`src/rtl/mem_read_arbiter_if.sv`:
```
// Bus bundle between the fetch/load-store requesters, the read arbiter and the
// shared program memory.
//   if_* : fetch port   (req/addr in, gnt/rvalid/rdata/err out of the arbiter)
//   ls_* : load port    (same shape as the fetch port)
//   mem_addr / mem_dout : byte address to memory, combinational read data back
//   busy : arbiter has an access in flight
// Modports: slave = arbiter side, master = requesters plus memory model.
interface mem_read_arbiter_if #(
   parameter int unsigned N = 32
);
   logic         if_req;
   logic [N-1:0] if_addr;
   logic         if_gnt;
   logic         if_rvalid;
   logic [N-1:0] if_rdata;
   logic         if_err;

   logic         ls_req;
   logic [N-1:0] ls_addr;
   logic         ls_gnt;
   logic         ls_rvalid;
   logic [N-1:0] ls_rdata;
   logic         ls_err;

   logic [N-1:0] mem_addr;
   logic [N-1:0] mem_dout;
   logic         busy;

   modport slave (
      input  if_req, if_addr, ls_req, ls_addr, mem_dout,
      output if_gnt, if_rvalid, if_rdata, if_err,
      output ls_gnt, ls_rvalid, ls_rdata, ls_err,
      output mem_addr, busy
   );

   modport master (
      output if_req, if_addr, ls_req, ls_addr, mem_dout,
      input  if_gnt, if_rvalid, if_rdata, if_err,
      input  ls_gnt, ls_rvalid, ls_rdata, ls_err,
      input  mem_addr, busy
   );
endinterface

```
`src/rtl/mem_read_arbiter.sv`:
```
// Two-port round-robin arbiter/sequencer for the shared read-only program memory.
// Ports:
//   clk   : rising-edge clock
//   rst_n : asynchronous active-low reset
//   bus   : mem_read_arbiter_if.slave -- fetch and load request ports, memory
//           address/data, busy flag
// Each access takes two edges: IDLE latches the winner's address (gnt pulses),
// READ captures the memory word (rvalid pulses). All outputs are registered.
module mem_read_arbiter #(
   parameter int unsigned N     = 32,
   parameter int unsigned WIDTH = 9
) (
   input logic               clk,
   input logic               rst_n,
   mem_read_arbiter_if.slave bus
);

   typedef enum logic [0:0] {StIdle, StRead} state_e;

   state_e       state_q;
   logic         last_ls_q;   // last_owner: 1 = LS, 0 = IF
   logic         owner_ls_q;  // owner of the access in flight
   logic [N-1:0] mem_addr_q;
   logic         if_gnt_q, ls_gnt_q;
   logic         if_rvalid_q, ls_rvalid_q;
   logic [N-1:0] if_rdata_q, ls_rdata_q;
   logic         if_err_q, ls_err_q;
   logic         busy_q;

   logic         win_ls;
   logic         addr_err;
   logic [N-1:0] rd_word;

   // LS wins when it is alone, or on a tie when IF owned the previous access.
   assign win_ls   = bus.ls_req && !(bus.if_req && last_ls_q);
   assign addr_err = (mem_addr_q[1:0] != 2'b00) || (mem_addr_q[N-1:WIDTH+2] != '0);
   assign rd_word  = addr_err ? '0 : bus.mem_dout;

   always_ff @(posedge clk or negedge rst_n) begin
      if (!rst_n) begin
         state_q     <= StIdle;
         last_ls_q   <= 1'b1;
         owner_ls_q  <= 1'b0;
         mem_addr_q  <= '0;
         if_gnt_q    <= 1'b0;
         ls_gnt_q    <= 1'b0;
         if_rvalid_q <= 1'b0;
         ls_rvalid_q <= 1'b0;
         if_rdata_q  <= '0;
         ls_rdata_q  <= '0;
         if_err_q    <= 1'b0;
         ls_err_q    <= 1'b0;
         busy_q      <= 1'b0;
      end else begin
         if_gnt_q    <= 1'b0;
         ls_gnt_q    <= 1'b0;
         if_rvalid_q <= 1'b0;
         ls_rvalid_q <= 1'b0;
         unique case (state_q)
            StIdle: begin
               if (bus.if_req || bus.ls_req) begin
                  mem_addr_q <= win_ls ? bus.ls_addr : bus.if_addr;
                  owner_ls_q <= win_ls;
                  last_ls_q  <= win_ls;
                  if_gnt_q   <= !win_ls;
                  ls_gnt_q   <= win_ls;
                  busy_q     <= 1'b1;
                  state_q    <= StRead;
               end
            end
            StRead: begin
               // Memory is still driven with a bad address; the word is dropped.
               if (owner_ls_q) begin
                  ls_rvalid_q <= 1'b1;
                  ls_err_q    <= addr_err;
                  ls_rdata_q  <= rd_word;
               end else begin
                  if_rvalid_q <= 1'b1;
                  if_err_q    <= addr_err;
                  if_rdata_q  <= rd_word;
               end
               busy_q  <= 1'b0;
               state_q <= StIdle;
            end
            default: state_q <= StIdle;
         endcase
      end
   end

   assign bus.if_gnt    = if_gnt_q;
   assign bus.ls_gnt    = ls_gnt_q;
   assign bus.if_rvalid = if_rvalid_q;
   assign bus.ls_rvalid = ls_rvalid_q;
   assign bus.if_rdata  = if_rdata_q;
   assign bus.ls_rdata  = ls_rdata_q;
   assign bus.if_err    = if_err_q;
   assign bus.ls_err    = ls_err_q;
   assign bus.mem_addr  = mem_addr_q;
   assign bus.busy      = busy_q;

endmodule

```
`src/flat_wrapper.sv`:
```
// flat-port wrapper written by rule: the top's interface ports become plain ports
module mem_read_arbiter_flat 
#(
   parameter int unsigned N     = 32,
   parameter int unsigned WIDTH = 9
)
  (clk, rst_n, bus_if_req, bus_if_addr, bus_ls_req, bus_ls_addr, bus_mem_dout, bus_if_gnt, bus_if_rvalid, bus_if_rdata, bus_if_err, bus_ls_gnt, bus_ls_rvalid, bus_ls_rdata, bus_ls_err, bus_mem_addr, bus_busy);
  mem_read_arbiter_if #(.N(N)) bus_i ();
  input logic clk;
  input logic rst_n;
  input wire logic [$bits(bus_i.if_req)-1:0] bus_if_req;
  input wire logic [$bits(bus_i.if_addr)-1:0] bus_if_addr;
  input wire logic [$bits(bus_i.ls_req)-1:0] bus_ls_req;
  input wire logic [$bits(bus_i.ls_addr)-1:0] bus_ls_addr;
  input wire logic [$bits(bus_i.mem_dout)-1:0] bus_mem_dout;
  output wire logic [$bits(bus_i.if_gnt)-1:0] bus_if_gnt;
  output wire logic [$bits(bus_i.if_rvalid)-1:0] bus_if_rvalid;
  output wire logic [$bits(bus_i.if_rdata)-1:0] bus_if_rdata;
  output wire logic [$bits(bus_i.if_err)-1:0] bus_if_err;
  output wire logic [$bits(bus_i.ls_gnt)-1:0] bus_ls_gnt;
  output wire logic [$bits(bus_i.ls_rvalid)-1:0] bus_ls_rvalid;
  output wire logic [$bits(bus_i.ls_rdata)-1:0] bus_ls_rdata;
  output wire logic [$bits(bus_i.ls_err)-1:0] bus_ls_err;
  output wire logic [$bits(bus_i.mem_addr)-1:0] bus_mem_addr;
  output wire logic [$bits(bus_i.busy)-1:0] bus_busy;
  assign bus_i.if_req = bus_if_req;
  assign bus_i.if_addr = bus_if_addr;
  assign bus_i.ls_req = bus_ls_req;
  assign bus_i.ls_addr = bus_ls_addr;
  assign bus_i.mem_dout = bus_mem_dout;
  assign bus_if_gnt = bus_i.if_gnt;
  assign bus_if_rvalid = bus_i.if_rvalid;
  assign bus_if_rdata = bus_i.if_rdata;
  assign bus_if_err = bus_i.if_err;
  assign bus_ls_gnt = bus_i.ls_gnt;
  assign bus_ls_rvalid = bus_i.ls_rvalid;
  assign bus_ls_rdata = bus_i.ls_rdata;
  assign bus_ls_err = bus_i.ls_err;
  assign bus_mem_addr = bus_i.mem_addr;
  assign bus_busy = bus_i.busy;
  mem_read_arbiter #(.N(N), .WIDTH(WIDTH)) u_core (.clk(clk), .rst_n(rst_n), .bus(bus_i));
endmodule
```
`config.mk`:
```
export PLATFORM = ihp-sg13g2
export DESIGN_NAME = mem_read_arbiter_flat
export DESIGN_NICKNAME = d
export VERILOG_FILES = /design/src/rtl/mem_read_arbiter_if.sv /design/src/rtl/mem_read_arbiter.sv /design/src/flat_wrapper.sv
export SDC_FILE = /design/constraint.sdc
export NUM_CORES = 1
export LEC_CHECK = 0
export ABC_AREA = 1
export ABC_CLOCK_PERIOD_IN_PS = 1050
export BUFFER_PORTS_ARGS = -buffer_cell sg13g2_buf_1
export CORE_MARGIN = 22
export CORE_UTILIZATION = 25
export CTS_BUF_LIST = sg13g2_buf_2 sg13g2_buf_4 sg13g2_buf_8
export CTS_CLUSTER_SIZE = 4
export DETAILED_ROUTE_END_ITERATION = 10
export SKIP_LAST_GASP = 1
export SLEW_MARGIN = 20
export SYNTH_ARGS = -nofsm -noshare
export SYNTH_HDL_FRONTEND = slang
export SYNTH_SLANG_ARGS = --single-unit
```
`constraint.sdc`:
```
create_clock -name clk -period 1.05 [get_ports clk]
set_input_delay 0.21 -clock clk [delete_from_list [all_inputs] [get_ports clk]]
set_output_delay 0.21 -clock clk [all_outputs]
set_load 0.02 [all_outputs]
```
==> metrics.md, run 1 <==
| Metric | Value |
|---|---|
| WL Metal2 | about 11 mm |
| Vias in the first global route | around 4500 |
| Most frequent cells in the layout | buf_1, nand2_1, dfrbpq_1 |
| CP max FO | 8 |
| Detailed Routing Iterations Pass 1 | 4 |
| DRC | 0 |
| Die X | around 230 um |
| First-pass GRT wire length | about 33 mm |
| # H-tree levels | 4 |
| Total gr overflow | 0 |
| Area Growth Syn to Fin | 35.6% |
| CTS tree | done |
| Metal3 WL | 11.3 mm |
| Max-fanout violation count | 1 |
| Via/cell ratio | ~5.4 |
| Leak pwr | 1370 nW |
| Root Driver | buf_8 |
| Initial Utilization | between 20 and 30% |
| Fmax | 1020 MHz |
| Cts hold-fix bufs | 0 |
| Clock sink count | 106 |
| Avg Synthesized Cell Area | 17.2 sq um |
| Maxcap violations | 0 |
| Initial DRC count | approximately 100 |
| Status | finished, violations left |
| Clk slew on worst S/H paths | around 30 ps |
| Final setup viols | 0 |
| Wirelength, routed | 22.0 mm |
| Tightest Pin Transition | 314 ps |
| Die Span Y | 225 um |
| Sequential share of the synthesized area | 63.1% |
| Cts bufs inserted | 17 |
| Skew final | roughly 4.2 ps |
| Max VDD drop | between 6 and 7 mV |
| Fin crit period | ~980 ps |
| Largest net degree at the start of global routing | 17 |
| Critical path type | reg2reg |
| NumNets Final | 863 |
| Antenna violations before repair | 0 |
| Tot Pwr | between 9 and 10 mW |
| Via Count | 4110 |
| Slew headroom | roughly 87% |
| Ports | between 200 and 250 |
| Antenna diode instance count | 0 |
| Failing checks | max-fanout violations |
| Number of routed nets with antenna violations | 0 |
| Syn nets | slightly below 600 |
| Max-slew violation total from the final report | 0 |
| Metal4 routed WL | ~110 um |
| Share of layout cells above drive strength 1 | around 14% |
| Max Root-Sink Buffers | 2 |
| Worst min path class | in2reg |
| HPWL reported at the end of detailed placement | around 18 mm |
| Post-Syn Instances | 477 |
| WP data arrival | approximately 1100 ps |
| Synth unique cells | 16 |
| Unrepaired setup endpoints after global routing | yes |
| GPL Wtd Cong | between 0.6 and 0.7 |
| # port buffers | 202 |
| GRT Total Usage | 5.88% |
| Syn Std Cell Area | 8220 sq um |
| CP required | 1170 ps |
| FP Rows | 47 |
| Commonest non-fill, non-tap cell in the layout | buf_1 |
| Hold slack | approximately 140 ps |
| Core area | around 32000 sq um |
| Tcrit/Tclk final | between 90 and 100% |
| CP endpoint kind | flop |
| PD cells | 856 nW/um^2 |
| Worst skew pair latency | between 200 and 250 ps |
| Synth warnings | 1 |
| DIE AREA | 50800 sq um |
| Drt wl/cell | 28.7 um |
| Final hold violations | 0 |
| Register bit total from synthesis | around 110 |
| Tapcell Cnt | 0 |
| Worst Setup Start Kind | flop |
==> per-layer routing <==
metal	global-route usage [%]	up-vias	part of all wire [%]
Metal4	0	0	0.52
Metal3	10.7	42	51
Metal5	0	-	0
Metal1	-	2219	-
Metal2	13.0	1849	48
==> Yosys cell counts <==
library cell	n	area [sq um]
a21o_1	3	38.1
a21oi_1	2	18.1
a22oi_1	21	228
buf_1	15	109
buf_2	10	90.7
buf_8	5	118
dfrbpq_1	106	5190
inv_1	26	142
inv_2	2	14.5
nand2_1	169	1230
nand2_2	1	10.9
nand3_1	75	680
nor2_1	17	123
nor2_2	1	10.9
nor2b_2	1	12.7
o21ai_1	23	209
==> state kept, by name (all words and copies together) (netlist names) <==
signal / cells
u_core.bus.if_gnt: 1
u_core.bus.ls_gnt: 1
u_core.bus.mem_addr: 32
u_core.state_q: 1
u_core.last_ls_q: 1
u_core.bus.ls_rvalid: 1
u_core.bus.if_rvalid: 1
u_core.owner_ls_q: 1
u_core.bus.ls_rdata: 32
u_core.bus.if_err: 1
u_core.bus.busy: 1
u_core.bus.ls_err: 1
u_core.bus.if_rdata: 32
==> power by group <==
group / total [mW] / internal [mW] / switching (mW)
logic: 1.36 / 0.539 / 0.818
clock network: 2.20 / 1.20 / 1.00
registers: 5.99 / 5.87 / 0.122
total: 9.55 / 7.60 / 1.94
==> cell families after synthesis <==
kind of cell	after synthesis	share of synthesized area, %
AND/OR/NAND/NOR	264	25.1
flip-flops	106	63.1
buffers and inverters	58	5.76
AO/OA/AOI/OAI	49	5.99
==> worst paths after layout <==
check	start	endpoint	slack, ps	cells after the start
min in group asynchronous	rst_n	u_core.bus.mem_addr[8]$_DFFE_PN0P_	420	1
setup reg to reg	u_core.bus.mem_addr[15]$_DFFE_PN0P_	u_core.bus.if_rdata[30]$_DFFE_PN0P_	70	8
hold / removal	bus_if_addr[3]	u_core.bus.mem_addr[3]$_DFFE_PN0P_	140	3
max in group asynchronous	rst_n	u_core.bus.ls_rdata[21]$_DFFE_PN0P_	350	3
setup / recovery	u_core.bus.mem_addr[15]$_DFFE_PN0P_	u_core.bus.if_rdata[30]$_DFFE_PN0P_	70	8
hold reg to reg	u_core.bus.if_rdata[4]$_DFFE_PN0P_	u_core.bus.if_rdata[4]$_DFFE_PN0P_	290	2
==> cell type report <==
cell class	count	area [sq um]
multi-input combinational	313	2630
clock buffer	17	401
timing repair buffer	297	2720
fill	2088	21000
inverter	28	156
clock inverter	6	32.7
sequential	106	5210
==> through the flow <==
stage / setup slack (ps) / instance area, sq um / cells / TNS [ps] / utilization (%)
floorplan: 121 / 8220 / 477 / 0 / -
global placement: -42.6 / 10500 / 741 / -1240 / 32.6
detailed placement: -81.2 / 10500 / 741 / -2920 / 32.6
CTS: -3.49 / 11000 / 765 / -6.25 / 34.2
global route: -42.5 / 11200 / 767 / -1250 / 34.7
finish: 65.7 / 11200 / 767 / 0 / 34.7
==> critical path, cell delays in order, from the launching register on <==
cell and delay, ps:
dfrbpq_2 190, nor2_2 70, nand2_2 60, nor2_2 60, nor2b_2 160, buf_8 120
buf_8 80, nand3_1 80, nand2_1 40
==> repair_timing <==
action	CTS	global route
setup buffers	1	2
endpoints found under the setup margin	62	65
gates resized for setup	21	30
cloned	0	0
pin swaps	2	6
Power figures use the tool's default switching activity.
==> run 2: changes to the inputs <==
--- a/config.mk
+++ b/config.mk
@@ -9,4 +9,5 @@
 export ABC_CLOCK_PERIOD_IN_PS = 1050
 export BUFFER_PORTS_ARGS = -buffer_cell sg13g2_buf_1
+export CORE_ASPECT_RATIO = 0.5
 export CORE_MARGIN = 22
 export CORE_UTILIZATION = 25
==> constraint.sdc (replaced) <==
create_clock -name clk -period 1.05 [get_ports clk]
set_input_delay 0.315 -clock clk [delete_from_list [all_inputs] [get_ports clk]]
set_output_delay 0.315 -clock clk [all_outputs]
set_load 0.02 [all_outputs]
==> run 2 against run 1 <==
The flow finishes with violations (max-fanout violations, negative setup slack). Critical path type unchanged. Largest power group unchanged. Utilization up 0.29 points. Critical path depth up 1. Clock skew up 4.1 ps. Clock-buffer cell count unchanged. Die area up 1.9%.
==> metrics.md, run 2 (synthesis results as in run 1) <==
| Metric | Value |
|---|---|
| Largest net degree at the start of global routing | 17 (unchanged) |
| Die X | 301 um (was 225 um) |
| Fin util | 35.0% (was 34.7%) |
| Clock sink count | 106 (unchanged) |
| Drt wl/cell | 29.0 um (was 28.7 um) |
| Total gr overflow | 0 (unchanged) |
| Tightest Pin Transition | 217 ps (was 314 ps) |
| Cts hold-fix bufs | 0 (unchanged) |
| Max-fanout violation count | 1 (unchanged) |
| Area after DPL | 10500 sq um (about the same) |
| Cts bufs inserted | 17 (unchanged) |
| Ports | 203 (unchanged) |
| Antenna violations before repair | 0 (unchanged) |
| Maxcap violations | 0 (unchanged) |
| Commonest non-fill, non-tap cell in the layout | buf_1 (unchanged) |
| Area of the multi-input gates | 2610 sq um (was 2630 sq um) |
| DRC | 0 (unchanged) |
| Slowest-stage cell, CP | dfrbpq_2 (unchanged) |
| Max Root-Sink Buffers | 2 (unchanged) |
| NumNets Final | 876 (was 863) |
| Antenna diode instance count | 0 (unchanged) |
| Slew headroom | 91.3% (was 87.5%) |
| Vias in the first global route | 4389 (was 4515) |
| Worst min path class | in2reg (unchanged) |
| Final hold violations | 0 (unchanged) |
| Delay-heaviest family, CP | simple AND/OR/NAND/NOR gates (unchanged) |
| Via Count | 4214 (was 4110) |
| Crit path largest cell delay | 190 ps (about the same) |
| CP endpoint kind | flop (unchanged) |
| DIE AREA | 51800 sq um (was 50800 sq um) |
| Final setup viols | 1 (was 0) |
| GPL Wtd Cong | 0.483 (was 0.609) |
| Core area | 32000 sq um (was 32100 sq um) |
| Fmax | 947 MHz (was 1020 MHz) |
| Share of layout cells above drive strength 1 | 12.3% (was 14.3%) |
| Unrepaired setup endpoints after global routing | yes (unchanged) |
| Initial DRC count | 243 (was 102) |
| Setup ws final | -5.44 ps (was 65.7 ps) |
| Critical path buffers and inverters | 2 (unchanged) |
| # H-tree levels | 4 (unchanged) |
| GRT Total Usage | 5.80% (was 5.88%) |
| HPWL reported at the end of detailed placement | 19.0 mm (was 18.2 mm) |
| PD cells | 851 nW/um^2 (was 856 nW/um^2) |
| Leak pwr | 1360 nW (was 1370 nW) |
| Die Span Y | 172 um (was 225 um) |
| CP required | 1160 ps (was 1170 ps) |
| Fin crit period | 1060 ps (was 984 ps) |
| Max VDD drop | 15.3 mV (was 6.56 mV) |
| Tcrit/Tclk final | 101% (was 93.7%) |
| R2R setup slack | -5 ps (was 70 ps) |
| Fill cells | 2067 (was 2088) |
| WP data arrival | 1170 ps (was 1100 ps) |
| Worst skew pair latency | 230 ps (about the same) |
| Tot Pwr | 9.52 mW (was 9.55 mW) |
| Seq. cell area | 5200 sq um (was 5210 sq um) |
| CP max FO | 8 (unchanged) |
| CTS tree | done (unchanged) |
| Detailed Routing Iterations Pass 1 | 4 (unchanged) |
| Area Growth Syn to Fin | 36.0% (was 35.6%) |
| Worst Setup Start Kind | flop (unchanged) |
| Number of routed nets with antenna violations | 0 (unchanged) |
| Via/cell ratio | 5.40 (was 5.36) |
| First-pass GRT wire length | 33.5 mm (was 33.2 mm) |
| Status | finished, violations left (unchanged) |
| Initial Utilization | 25.7% (was 25.6%) |
| FP Rows | 33 (was 47) |
| Max-slew violation total from the final report | 0 (unchanged) |
| Tapcell Cnt | 0 (unchanged) |
| Root Driver | buf_8 (unchanged) |
| # port buffers | 202 (unchanged) |
| Post-route cell area | 11200 sq um (about the same) |
| Skew final | 8.30 ps (was 4.24 ps) |
| Critical path cell sequence | nor2_2 -> nand2_2 -> nor2_2 -> nand2_2 -> nor2b_2 -> buf_8 -> buf_8 -> nand3_1 -> nand2_1 (was nor2_2 -> nand2_2 -> nor2_2 -> nor2b_2 -> buf_8 -> buf_8 -> nand3_1 -> nand2_1) |
| Critical path type | reg2reg (unchanged) |
| Wirelength, routed | 22.6 mm (was 22.0 mm) |
| Most frequent cells in the layout | buf_1, nand2_1, dfrbpq_1 (unchanged) |
| Failing checks | max-fanout violations, negative setup slack (was max-fanout violations) |
| Clk slew on worst S/H paths | 30 ps (about the same) |
==> run 2: path summary, 6_finish.rpt <==
check / start / endpoint / cells past startpoint
max: u_core.bus.mem_addr[21]$_DFFE_PN0P_ / u_core.bus.if_rdata[22]$_DFFE_PN0P_ / 9
min: bus_if_addr[14] / u_core.bus.mem_addr[14]$_DFFE_PN0P_ / 3
max reg2reg: u_core.bus.mem_addr[21]$_DFFE_PN0P_ / u_core.bus.if_rdata[22]$_DFFE_PN0P_ / 9
min reg2reg: u_core.bus.if_rdata[15]$_DFFE_PN0P_ / u_core.bus.if_rdata[15]$_DFFE_PN0P_ / 2
max in group asynchronous: rst_n / u_core.bus.mem_addr[19]$_DFFE_PN0P_ / 3
min in group asynchronous: rst_n / u_core.bus.if_rdata[9]$_DFFE_PN0P_ / 2
==> run 2: where the power goes <==
part / switching (mW) / internal [mW]
Combinational: 0.832 / 0.530
Sequential: 0.110 / 5.85
Clock: 1.00 / 1.20
==> run 2: layout make-up <==
cell class / count / area share [%]
clock buffer: 17 / 3.58
multi-input combinational: 313 / 23.4
sequential: 106 / 46.5
clock inverter: 6 / 0.292
timing repair buffer: 310 / 24.8
inverter: 28 / 1.43
==> run 2: stage by stage <==
step	setup TNS (ps)	hold slack (ps)	instances	setup slack, ps
global placement	-904	281	751	-51.6
finish	-5.44	248	780	-5.44
CTS	-31.9	240	777	-6.65
global route	-3940	221	780	-126
floorplan	0	293	477	90.5
detailed placement	-1910	283	751	-68.6
==> run 2: worst min-delay path, stage by stage <==
cell     delay (ps)
buf_1            50
inv_1            30
o21ai_1          50
==> run 2: timing repair <==
item	4_1_cts	5_1_grt
cloned	0	0
setup buffers	3	3
pin swaps	7	6
resized for setup	17	29
endpoints found under the setup margin	55	78
==> run 2: layer usage <==
metal   global-route usage (%)  vias up  routed length, um
Metal1                       -     2242                  -
Metal2                    18.2     1882              15000
Metal3                    6.43       90               6830
Metal4                  0.0516        0                745
Metal5                       0        -                  0
==> run 3: changes to the inputs <==
Settings changed: REMOVE_ABC_BUFFERS set to 1.
==> run 3 against run 2 <==
The run still ends with max-fanout violations, negative setup slack unresolved. Wire length grew 0.59%. Clock power shrank 2%. Critical path depth is the same. Register-to-register slack is essentially flat. Setup slack lost 3.6 ps. Clock-buffer cell count is the same. Utilization grew 0.78 points. Clock skew shrank 1.3 ps. Total power grew 0.32%.
==> metrics.md, run 3 (synthesis results as in run 1) <==
| Metric | Value |
|---|---|
| HPWL reported at the end of detailed placement | 19.0 mm (about the same) |
| Largest net degree at the start of global routing | 17 (unchanged) |
| First-pass GRT wire length | 33.9 mm (was 33.5 mm) |
| Clk slew on worst S/H paths | 30 ps (about the same) |
| Final setup TNS | -48.1 ps (was -5.44 ps) |
| Max VDD drop | 20.6 mV (was 15.3 mV) |
| Final setup viols | 8 (was 1) |
| Via/cell ratio | 5.47 (was 5.40) |
| DIE AREA | 51800 sq um (unchanged) |
| NumNets Final | 883 (was 876) |
| # H-tree levels | 4 (unchanged) |
| CP endpoint kind | flop (unchanged) |
| Crit-path most repeated cell | nand2_1 |
| Fmax | 944 MHz (was 947 MHz) |
| Clock sink count | 106 (unchanged) |
| Worst min path class | in2reg (unchanged) |
| FP Rows | 33 (unchanged) |
| PD cells | 835 nW/um^2 (was 851 nW/um^2) |
| Number of routed nets with antenna violations | 0 (unchanged) |
| Area Growth Syn to Fin | 39.0% (was 36.0%) |
| Drt wl/cell | 28.9 um (was 29.0 um) |
| CTS tree | done (unchanged) |
| Fin crit period | 1060 ps (about the same) |
| Pre-CTS setup slack | -90.7 ps (was -68.6 ps) |
| Maxcap violations | 0 (unchanged) |
| Initial DRC count | 225 (was 243) |
| Final Non-Filler Cells | 787 (was 780) |
| Share of layout cells above drive strength 1 | 12.5% (was 12.3%) |
| WL Metal2 | 15.1 mm (was 15.0 mm) |
| Cts hold-fix bufs | 0 (unchanged) |
| Failing checks | max-fanout violations, negative setup slack (unchanged) |
| Crit path largest cell delay | 180 ps (was 190 ps) |
| Commonest non-fill, non-tap cell in the layout | buf_1 (unchanged) |
| CP required | 1160 ps (about the same) |
| Die X | 301 um (unchanged) |
| Via Count | 4308 (was 4214) |
| Tightest Pin Transition | 171 ps (was 217 ps) |
| Core area | 32000 sq um (unchanged) |
| Ports | 203 (unchanged) |
| Leak pwr | 1350 nW (was 1360 nW) |
| Antenna diode instance count | 0 (unchanged) |
| Critical path type | reg2reg (unchanged) |
| Placed Cells | 756 (was 751) |
| Die Span Y | 172 um (unchanged) |
| CP max FO | 7 (was 8) |
| Fill cells | 2066 (was 2067) |
| Slowest-stage cell, CP | dfrbpq_1 (was dfrbpq_2) |
| Detailed Routing Iterations Pass 1 | 4 (unchanged) |
| Initial Utilization | 25.7% (unchanged) |
| Cts bufs inserted | 17 (unchanged) |
| Metal3 WL | 6.66 mm (was 6.83 mm) |
| Metal4 routed WL | 940 um (was 745 um) |
| Skew final | 7.02 ps (was 8.30 ps) |
| Tcrit/Tclk final | 101% (about the same) |
| WP data arrival | 1170 ps (about the same) |
| Total gr overflow | 0 (unchanged) |
| GPL Wtd Cong | 0.486 (was 0.483) |
| Max-fanout violation count | 1 (unchanged) |
| Root Driver | buf_8 (unchanged) |
| Vias in the first global route | 4431 (was 4389) |
| Wirelength, routed | 22.7 mm (was 22.6 mm) |
| Max-slew violation total from the final report | 0 (unchanged) |
| Status | finished, violations left (unchanged) |
| Area after DPL | 10700 sq um (was 10500 sq um) |
| Final hold violations | 0 (unchanged) |
| Unrepaired setup endpoints after global routing | yes (unchanged) |
| Worst Setup Start Kind | flop (unchanged) |
| Most frequent cells in the layout | buf_1, nand2_1, dfrbpq_1 (unchanged) |
| Max Root-Sink Buffers | 2 (unchanged) |
| Delay-heaviest family, CP | simple AND/OR/NAND/NOR gates (unchanged) |
| # port buffers | 202 (unchanged) |
| Slew headroom | 93.2% (was 91.3%) |
| Critical path cell sequence | nor2_1 -> nand2_1 -> nor2_2 -> nand2_2 -> nor2b_2 -> buf_8 -> buf_1 -> nand3_1 -> nand2_1 (was nor2_2 -> nand2_2 -> nor2_2 -> nand2_2 -> nor2b_2 -> buf_8 -> buf_8 -> nand3_1 -> nand2_1) |
| DRC | 0 (unchanged) |
| GRT Total Usage | 5.80% (unchanged) |
| Worst skew pair latency | 230 ps (about the same) |
| Setup ws final | -9.04 ps (was -5.44 ps) |
| Tapcell Cnt | 0 (unchanged) |
| Antenna violations before repair | 0 (unchanged) |
| Post-route cell area | 11400 sq um (was 11200 sq um) |
| Critical path buffers and inverters | 2 (unchanged) |
## run 3: changes by cell type in the layout (fill, tap and decap cells not counted), sizes merged
cell	previous run	this run
buf	327	334
## run 3: worst reg2reg max path, stage by stage, from the launching register on
cell      delay [ps]
dfrbpq_1         180
nor2_1            60
nand2_1           80
nor2_2            80
nand2_2           60
nor2b_2          140
buf_8            140
buf_1             90
nand3_1           80
nand2_1           40
## run 3: metal layers
metal | share of wire [%] | vias to the layer above | global-route usage [%]
Metal2 | 67 | 1969 | 18.1
Metal1 | - | 2259 | -
Metal3 | 29 | 80 | 6.38
Metal5 | 0 | - | 0
Metal4 | 4.1 | 0 | 0.224
## run 3: worst paths after layout
| check | startpoint | to | slack, ps | cells past startpoint |
|---|---|---|---|---|
| setup / recovery | u_core.bus.mem_addr[27]$_DFFE_PN0P_ | u_core.bus.ls_rdata[12]$_DFFE_PN0P_ | -9 | 9 |
| hold / removal | bus_if_addr[9] | u_core.bus.mem_addr[9]$_DFFE_PN0P_ | 260 | 3 |
| setup reg to reg | u_core.bus.mem_addr[27]$_DFFE_PN0P_ | u_core.bus.ls_rdata[12]$_DFFE_PN0P_ | -9 | 9 |
| hold reg to reg | u_core.bus.if_rdata[13]$_DFFE_PN0P_ | u_core.bus.if_rdata[13]$_DFFE_PN0P_ | 290 | 2 |
| max in group asynchronous | rst_n | u_core.bus.ls_rdata[2]$_DFFE_PN0P_ | 390 | 4 |
| min in group asynchronous | rst_n | u_core.bus.ls_rdata[9]$_DFFE_PN0P_ | 360 | 2 |
## run 3: layout make-up
cell class              count  area, sq um  area share (%)
clock buffers              17          401            3.51
clock inverters             6         32.7           0.286
inverters                  28          156            1.36
flip-flops and latches    106         5200            45.5
repair buffers            317         3040            26.6
multi-input cells         313         2610            22.8
## run 3: metrics by stage
stage	total power [mW]	utilization, %	hold WS, ps
floorplan	6.51	-	293
global placement	7.39	33.6	281
detailed placement	7.40	33.6	281
CTS	9.59	35.1	245
global route	9.91	35.8	250
finish	9.55	35.8	259
## run 3: power breakdown
part / switching [mW] / internal (mW) / total (mW)
Combinational: 0.847 / 0.602 / 1.45
Clock: 0.948 / 1.20 / 2.15
Sequential: 0.109 / 5.85 / 5.96
Total: 1.90 / 7.65 / 9.55
## run 3: timing repair
item | 4_1_cts | 5_1_grt
endpoints found under the hold margin | 0 | 0
setup buffers | 2 | 7
gates resized for setup | 11 | 23
setup endpoints to repair | 54 | 70
pin swaps | 9 | 7
